**src/rtl/tone_period_meter.sv**
```systemverilog
// tone_period_meter: measures the half-period of a square-wave tone input and reconstructs its divider.
// Defining TONE_METER_SWEEP_EN adds the sweep_dir trend of consecutive measurements.
module tone_period_meter #(
    parameter int CNT_W    = 16,
    parameter int MIN_HALF = 4
) (
    input  logic             clk,
    input  logic             rst_n,
    input  logic             speaker_in,
    output logic [CNT_W-1:0] half_period,
    output logic [CNT_W-1:0] divider,
    output logic             period_valid,
    output logic             silent,
    output logic [1:0]       sweep_dir
);
    typedef enum logic {IDLE, MEASURE} state_t;
    state_t state;
    logic s1, s2, s3, tone_edge;
    logic [1:0] fill;
    logic [CNT_W-1:0] count;
    logic accept, timeout;
    assign accept  = state == MEASURE && tone_edge && count >= CNT_W'(MIN_HALF);
    assign timeout = state == MEASURE && !accept && count == '1;
    // fill masks the bogus s2/s3 mismatch while the pipeline reloads after reset
    always_ff @(posedge clk) begin
        if (!rst_n) begin
            {s1, s2, s3, tone_edge} <= '0;
            fill <= '0;
        end else begin
            s1 <= speaker_in;
            s2 <= s1;
            s3 <= s2;
            fill <= fill + {1'b0, fill != 2'd3};
            tone_edge <= fill == 2'd3 && s2 != s3;
        end
    end
    always_ff @(posedge clk) begin
        if (!rst_n) begin
            state <= IDLE;
            count <= '0;
            half_period <= '0;
            divider <= '0;
            period_valid <= 1'b0;
            silent <= 1'b1;
        end else begin
            period_valid <= accept;
            if (accept) begin
                half_period <= count;
                divider <= count - 1'b1;
                count <= CNT_W'(1);
                silent <= 1'b0;
            end else if (timeout) begin
                state <= IDLE;
                count <= '0;
                silent <= 1'b1;
            end else if (state == IDLE && tone_edge) begin
                state <= MEASURE;
                count <= CNT_W'(1);
            end else if (state == MEASURE) begin
                count <= count + 1'b1;
            end
        end
    end
`ifdef TONE_METER_SWEEP_EN
    logic [CNT_W-1:0] prev;
    logic have_prev;
    always_ff @(posedge clk) begin
        if (!rst_n) begin
            prev <= '0;
            have_prev <= 1'b0;
            sweep_dir <= 2'b00;
        end else if (accept) begin
            prev <= count;
            have_prev <= 1'b1;
            if (have_prev) sweep_dir <= count > prev ? 2'b01 : count < prev ? 2'b10 : 2'b00;
        end else if (timeout) begin
            have_prev <= 1'b0;
            sweep_dir <= 2'b00;
        end
    end
`else
    assign sweep_dir = 2'b00;
`endif
endmodule

```
**config.mk**
```make
export PLATFORM = ihp-sg13g2
export DESIGN_NAME = tone_period_meter
export DESIGN_NICKNAME = d
export VERILOG_FILES = /design/src/rtl/tone_period_meter.sv
export SDC_FILE = /design/constraint.sdc
export NUM_CORES = 1
export LEC_CHECK = 0
export BUFFER_PORTS_ARGS = -buffer_cell sg13g2_buf_4
export CORE_MARGIN = 25
export CORE_UTILIZATION = 50
export CTS_CLUSTER_DIAMETER = 30
export DETAILED_ROUTE_END_ITERATION = 10
export PLACE_DENSITY = 0.72
export SLEW_MARGIN = 20
export SYNTH_ARGS = -nofsm -noshare
export SYNTH_HDL_FRONTEND = slang
export SYNTH_SLANG_ARGS = --single-unit
```
**constraint.sdc**
```tcl
create_clock -name clk -period 3.65 [get_ports clk]
set_input_delay 0.5475 -clock clk [delete_from_list [all_inputs] [get_ports clk]]
set_output_delay 0.5475 -clock clk [all_outputs]
set_load 0.01 [all_outputs]
```
# --- Yosys cells after proc, flatten, opt, wreduce, memory -nomap -nowiden ---
# Index checks and enable logic that the tools add are counted.
classes:
  muxes: 8
  eq_ne: 4
  n_reduce_logical: 12
  bitwise_logic: 3
  n_lt_le_gt_ge: 1
  add_sub_neg: 3
op_table:
  columns: ["op", "count"]
  rows:
  - ["adder 16 x 1 -> 16 bit, second input constant", 1]
  - ["== test 16 bit, second input constant", 1]
  - [">= comparator 16 x 3 -> 1 bit, second input constant", 1]
  - ["subtractor 16 x 1 -> 16 bit, second input constant", 1]
  - ["2-to-1 mux 1 bit", 8]
  - ["logical AND 1 bit", 6]
  - ["nonzero test 2 bit", 2]
  - ["nonzero test 4 bit", 1]
  - ["OR reduction 4 bit", 1]
  - ["NOT 1 bit", 3]
  - ["adder 2 x 1 -> 2 bit", 1]
  - ["== test 2 bit, second input constant", 1]
  - ["!= test 2 bit, second input constant", 1]
  - ["AND reduction 2 bit", 1]
  - ["zero test 1 bit", 1]
  - ["!= test 1 bit", 1]
word_totals:
  register_bits: 57
  out_inout_bits: 36
  inputBits: 3
  word_cells: 43

# --- Longest topological paths before layout ---
# Gate-level depths: netlist of the first run.
depth:
  depth_word: 7
  ltp_mapped: 8
  depth_no_buf: 5

# --- Least setup slack after synthesis of the first run ---
# No wires, ideal clock.
synth_timing:
  kind: "reg2reg"
  from: "reg count[5]"
  to: "reg count[11]"
  path_stages_with_launch: 8
  setup_slack_ns: 2.494
  t_arrival_ns: 1.036
  n_path_buf: 2
  synth_period_minus_slack_ns: 1.156
  path_cell_list: "dfrbpq_1 buf_8 nor4_2 nand4_1 o21ai_1 nand2_2 buf_8 nor2_2"
synth_between:
  elab_chain_len: 6
synth_lines:
  columns: ["element", "line", "rtl"]
  rows:
  - ["from (decl)", "20", "logic [CNT_W-1:0] count;"]
  - ["from (signal assigned)", "60", "count <= count + 1'b1;"]
  - [">= comparator 16 x 3 -> 1 bit", "22", "assign accept = state == MEASURE && tone_edge && count >= CNT_W'(MIN_HALF);"]
  - ["logical AND 1 bit", "22", null]
  - ["zero test 1 bit", "23", "assign timeout = state == MEASURE && !accept && count == '1;"]
  - ["logical AND 1 bit (2 in a row)", "23", null]
  - ["OR reduction 4 bit (no line)", null, null]
# Parallel ways exist; a longest one is shown, timed or not.
# A chain may end at the register's enable or synchronous reset.

# --- Worst setup path after layout of the first run ---
layout_timing:
  from: "reg count[6]"
  to: "reg divider[7]"
layout_between:
  elab_chain_len: 2
layout_lines:
  columns: ["element", "line", "rtl"]
  rows:
  - [">= comparator 16 x 3 -> 1 bit", "22", null]
  - ["logical AND 1 bit", "22", null]
  - ["to (signal assigned)", "49", "divider <= count - 1'b1;"]
  - ["to (decl)", "11", "output logic [CNT_W-1:0] divider,"]
# Parallel ways exist; a longest one is shown, timed or not.

==> results of run 1 <==
==> per-layer routing <==
metal / track usage / vias to the layer above
Metal3: 0.0911 / 37
Metal4: 0.000206 / 2
Metal1: - / 1160
Metal5: 0 / -
Metal2: 0.145 / 915
==> flip-flops by register name, indices dropped and copies added, names as in the netlist <==
name	flops
s3	1
divider	16
s2	1
period_valid	1
s1	1
half_period	16
state	1
silent	1
count	16
fill	2
tone_edge	1
==> critical path, delay by kind of cell (launching register included) <==
family / cells / cell delay [ps]
AND/OR/NAND/NOR: 3 / 640
flip-flops: 1 / 250
AO/OA/AOI/OAI: 2 / 160
buffers and inverters: 3 / 490
==> cell families (layout without fill, tap and decap cells) <==
logic type | count (synthesis) | after routing | share of synthesized area
and+or+nand+nor | 125 | 125 | 0.223
other | 2 | 59 | 0.00285
xor gates and xnor gates | 23 | 23 | 0.0656
DFF | 57 | 57 | 0.549
buffers and inverters | 28 | 85 | 0.0695
AOI/OAI and AO/OA | 50 | 50 | 0.0906
==> power groups by stage <==
| stage | clock network, µW | logic, µW | registers (µW) |
|---|---|---|---|
| floorplan | 0 | 18.3 | 856 |
| finish | 517 | 22.1 | 849 |
| CTS | 528 | 21.1 | 848 |
| global route | 559 | 25.5 | 848 |
| detailed placement | 0 | 21.1 | 857 |
| global placement | 0 | 21.0 | 857 |
==> cell usage after synthesis, types with 3 or more instances <==
library cell  number  area [µm²]
nand2_1           46         334
nor3_1            11        99.8
buf_1              5        36.3
a21oi_1           28         254
nand3_1            8        72.6
nor4_2             3        65.3
buf_4              6        87.1
buf_2              3        27.2
and2_1             6        54.4
buf_8              7         165
nor2_1            18         131
nand2b_1           4        36.3
inv_1              7        38.1
xnor2_1           10         145
nand4_1            5        54.4
nor2_2            11         120
o21ai_1           20         181
xor2_1            13         189
dfrbpq_1          57        2790
==> final timing paths <==
check / slack [ps] / depth (start not counted) / endpoint
setup / recovery: 1980 / 8 / divider[7]
hold / removal: 270 / 1 / s2
setup reg to reg: 1980 / 8 / divider[7]
hold reg to reg: 270 / 1 / s2
==> cell type report <==
class	instances	area, µm²	share of cell area
sequential	57	2790	0.445
tie	59	428	0.0683
clock buffer	17	392	0.0625
multi-input combinational	198	1930	0.307
clock inverter	7	38.1	0.00608
timing repair buffer	54	653	0.104
inverter	7	38.1	0.00608
==> through the flow <==
step	utilization	setup WS [ps]	instances	area, µm²	hold WS, ps
6_report	0.636	1980	399	6270	269
4_1_cts	0.636	1990	399	6270	276
3_3_place_gp	0.592	2060	375	5840	266
2_1_floorplan	-	2490	342	5500	249
3_5_place_dp	0.592	2030	375	5840	266
5_1_grt	0.636	1810	399	6270	291
==> cell usage in the layout, fill, tap and decap left out <==
master    count
xor2_1       13
and3_1        2
nor3_2        2
a22oi_1       1
xnor2_1      10
nand2b_2      1
a21oi_1      28
nor4_2        3
nor4_1        2
tielo         2
nand3b_1      1
nand3_1       8
and4_1        2
nand2_2       1
nand2b_1      4
nor3_1       11
nand2_1      46
nor2_1       18
buf_8        16
tiehi        57
o21ai_1      20
inv_1        14
buf_1        18
a221oi_1      1
dfrbpq_1     57
nor2_2       11
nor2b_1       2
nand4_1       5
buf_4        37
and2_1        6
==> results_dict.tcl, run 1 <==
set metrics [dict create \
    worstMarginPinSlew_ps 383 \
    routedWlPerCell_um 22.0 \
    min_period_over_period 0.459 \
    power_switching_uw 201 \
    overflow 0 \
    timing.fmax_mhz 597 \
    finalSetupViolCount 0 \
    start_kind "register" \
    start_util 0.516 \
    dp_hpwl_um 6790 \
    maxSlewViolCount 0 \
    dr_total_vias 2114 \
    p_int_uw 1190 \
    seqPwrFrac 0.611 \
    p_leak_uw 0.257 \
    cts_resized 0 \
    ios 39 \
    yosysWarningCount 1 \
    drt_iter0_drc 111 \
    antenna-diode-count 0 \
    crit_start "count[6]" \
    syn_area_per_cell_um2 17.9 \
    cts_tree "built" \
    grt_max_degree 17 \
    core_um2 9860 \
    violations "max-fanout violations" \
    drv_cap 0 \
    synth-seq-area-share 0.549 \
    syn_to_final_growth_pct 23.2 \
    cp_data_required_time_ps 3850 \
    taps 0 \
    track_usage 0.0575 \
    gp_congestion 0.466 \
    die-area_um2 22800 \
    worstPathMaxFanout 8 \
    clk_latency_ps 330 \
    numCtsBuffers 17 \
    cts_root_buffer "buf_4" \
    die_h_um 151 \
    worstSetupPathType "register to register" \
    die_w_um 151 \
    combPwrFrac 0.016 \
    portBuffers 36 \
    grt_pass1_vias 2196 \
    drtAntennaViolNets 0 \
    drive_gt1_frac 0.178 \
    grt_pass1_wl_um 14100 \
    finish.net_count 397 \
    cp_slowest_cell "dfrbpq_1" \
    top_layer "Metal5" \
    antenna_found_initial 0 \
    min-delay-start "s1" \
    yosys.cell_types.count 31 \
    wl_um 8790 \
    crit_path_end_kind "register" \
    htree_levels 4 \
    arrival_ps 1880 \
    fin_skew_ps 6.45 \
    cts.sinks 57 \
    route.metal3.wl_um 3830 \
    rr_startpoint "count[6]" \
    wl_metal2_um 4800 \
    p_clk_frac 0.373 \
    total_power_uw 1390 \
    hold_viol 0 \
    first_pass_iters 4 \
    post-cts-setup-buffers 0 \
    crit_path_max_incr_delay_ps 250 \
    power_density_nw_per_um2 221 \
    synthCells 285 \
    clock_tree.buffer_depth 2 \
    synth-main-ff-cell "dfrbpq_1" \
    via_per_inst 5.30 \
    irDropWorstVdd_mv 2.73 \
    rsz0062_at_grt "no" \
    cts.clk_slew.worst_paths_ps 30 \
    drc 0 \
    path_cells "nor4_2 -> nand4_1 -> nor2b_1 -> buf_1 -> buf_1 -> buf_1 -> o21ai_1 -> a21oi_1" \
    dr_wl_metal4_um 160 \
    drv_fanout 1 \
    status "finished with violations" \
    min_period_ps 1670 \
    synth_seq_cells 57 \
    p_sw_frac 0.145 \
    holdBufCountCts 0 \
    synth.cell_area_um2 5090 \
    nFillCells 524 \
    hold_class "register to register" \
    crit_top_cell "buf_1" \
    setup-tns-final_ps 0 \
    num_rows 26 \
    slew_headroom 0.847 \
]
No activity file was read; power rests on OpenSTA's default activity.
==> run 2, diff against run 1 <==
--- a/config.mk
+++ b/config.mk
@@ -5,12 +5,13 @@
 export SDC_FILE = /design/constraint.sdc
 export NUM_CORES = 1
 export LEC_CHECK = 0
+export ABC_AREA = 1
 export BUFFER_PORTS_ARGS = -buffer_cell sg13g2_buf_4
 export CORE_MARGIN = 25
 export CORE_UTILIZATION = 50
 export CTS_CLUSTER_DIAMETER = 30
 export DETAILED_ROUTE_END_ITERATION = 10
-export PLACE_DENSITY = 0.72
+export PLACE_DENSITY = 0.73
 export SLEW_MARGIN = 20
 export SYNTH_ARGS = -nofsm -noshare
 export SYNTH_HDL_FRONTEND = slang
==> constraint.sdc (replaced) <==
create_clock -name clk -period 1.8 [get_ports clk]
set_input_delay 0.27 -clock clk [delete_from_list [all_inputs] [get_ports clk]]
set_output_delay 0.27 -clock clk [all_outputs]
set_load 0.01 [all_outputs]
==> run 2 against run 1 <==
The run still ends with max-fanout violations unresolved. Global-route usage is 0.16 points lower. Design area is 2.7% lower. First-iteration DRC count is 7.2% higher. Critical path depth is 3 higher. Core utilization is 3.3 points higher. Routed wire length is 6.7% lower. Clock power is 100% higher. Largest power group unchanged.
==> results_dict.tcl, run 2 <==
set metrics [dict create \
    status "finished with violations" \
    violations "max-fanout violations" \
    rsz0062_at_grt "no" \
    p_leak_uw 0.219 \
    synth-main-ff-cell "dfrbpq_1" \
    wl_um 8210 \
    cp_data_required_time_ps 1990 \
    die_w_um 147 \
    overflow 0 \
    routedWlPerCell_um 20.1 \
    synth.top_cells.by_count "dfrbpq_1, nand2_1, inv_1" \
    dp_hpwl_um 6470 \
    largest_registers "count: 16 flops, divider: 16 flops, half_period: 16 flops" \
    drt_iter0_drc 119 \
    yosysTopAreaCell "dfrbpq_1" \
    synth_seq_cells 57 \
    track_usage 0.0559 \
    yosys.cell_types.count 26 \
    timing.fmax_mhz 657 \
    portBuffers 36 \
    finalSetupViolCount 0 \
    numCtsBuffers 17 \
    worstPathMaxFanout 8 \
    synth-seq-area-share 0.591 \
    min_period_ps 1520 \
    cts_root_buffer "buf_4" \
    worstSetupPathType "register to register" \
    cts.sinks 57 \
    start_kind "register" \
    slew_headroom 0.861 \
    ff2ff_path_depth 11 \
    hold_class "input port to register" \
    taps 0 \
    die_h_um 147 \
    final_cell_mix "nand2_1, dfrbpq_1, tiehi" \
    grt_pass1_vias 2175 \
    worstMarginPinSlew_ps 349 \
    power_density_nw_per_um2 463 \
    clk_latency_ps 330 \
    ios 39 \
    maxSlewViolCount 0 \
    drive_gt1_frac 0.159 \
    synthTopCellsByArea "dfrbpq_1, nand2_1, o21ai_1" \
    syn_area_per_cell_um2 16.3 \
    start_util 0.518 \
    cts_resized 0 \
    drv_cap 0 \
    grt_max_degree 17 \
    holdPathStages 3 \
    yosysWarningCount 1 \
    fin_skew_ps 4.25 \
    drv_fanout 1 \
    rrSetupSlack_ps 280 \
    clock_tree.buffer_depth 2 \
    finish.net_count 406 \
    cts_tree "built" \
    synth.top_cell.area_share 0.591 \
    synth.cell_area_um2 4720 \
    drc 0 \
    total_power_uw 2820 \
    setup-tns-final_ps 0 \
    antenna_found_initial 0 \
    synthCells 289 \
    core_um2 9120 \
    arrival_ps 1720 \
    hold_viol 0 \
    nFillCells 486 \
    first_pass_iters 4 \
    crit_path_end_kind "register" \
    min_period_over_period 0.845 \
    gp_congestion 0.497 \
    cts.clk_slew.worst_paths_ps 30 \
    dr_total_vias 2081 \
    via_per_inst 5.10 \
    holdBufCountCts 0 \
    syn_to_final_growth_pct 29.1 \
    die-area_um2 21700 \
    num_rows 25 \
    irDropWorstVdd_mv 4.52 \
    grt_pass1_wl_um 13200 \
    htree_levels 4 \
    drtAntennaViolNets 0 \
    antenna-diode-count 0 \
    post-cts-setup-buffers 0 \
]
==> run 2: routing by layer <==
| layer | track usage | vias to the layer above | wire (µm) |
|---|---|---|---|
| Metal1 | - | 1151 | - |
| Metal2 | 0.139 | 896 | 4320 |
| Metal3 | 0.0898 | 34 | 3730 |
| Metal4 | 0.000849 | 0 | 153 |
| Metal5 | 0 | - | 0 |
==> run 2: final timing paths <==
| kind | from | endpoint |
|---|---|---|
| worst min register to register | s1 | s2 |
| worst max register to register | count[5] | divider[3] |
| worst min-delay path | speaker_in | s1 |
| worst max-delay path | count[5] | divider[3] |
==> run 2: cell families after synthesis <==
family | after synthesis | synth area share
flops | 57 | 0.591
other cells | 2 | 0.00307
buf+inv | 42 | 0.0541
simple gates | 131 | 0.230
compound gates | 50 | 0.0998
xor+xnor | 7 | 0.0215
==> run 2: worst max-delay path, cell delays in order (launching register included) <==
cell and delay (ps):
dfrbpq_1 230, nor2_1 100, nand3_1 110, nor2_2 120
nand2_1 80, nand2_2 70, nand2_1 100, inv_1 130
buf_2 140, buf_1 160, nand2_1 70, o21ai_1 60
==> run 2: where the power goes <==
group | switching, µW | internal, µW
logic | 37.0 | 11.0
registers | 2.65 | 1720
clock network | 375 | 680
==> run 2: cell type report <==
type	count	area, µm²	share of cell area
clock inverters	7	38.1	0.00625
clock buffers	17	392	0.0643
inverters	33	181	0.0298
flip-flops and latches	57	2790	0.458
tie cells	59	428	0.0702
repair buffers	47	604	0.0991
multi-input cells	188	1660	0.273
==> run 2: per-stage QoR <==
step / cells / hold slack (ps) / setup slack [ps] / area [µm²] / utilization
2_1_floorplan: 346 / 241 / 657 / 5140 / -
3_3_place_gp: 384 / 254 / 398 / 5670 / 0.622
3_5_place_dp: 384 / 263 / 310 / 5670 / 0.622
4_1_cts: 408 / 81.9 / 296 / 6100 / 0.669
5_1_grt: 408 / 76.6 / 107 / 6100 / 0.669
6_report: 408 / 89.6 / 278 / 6100 / 0.669
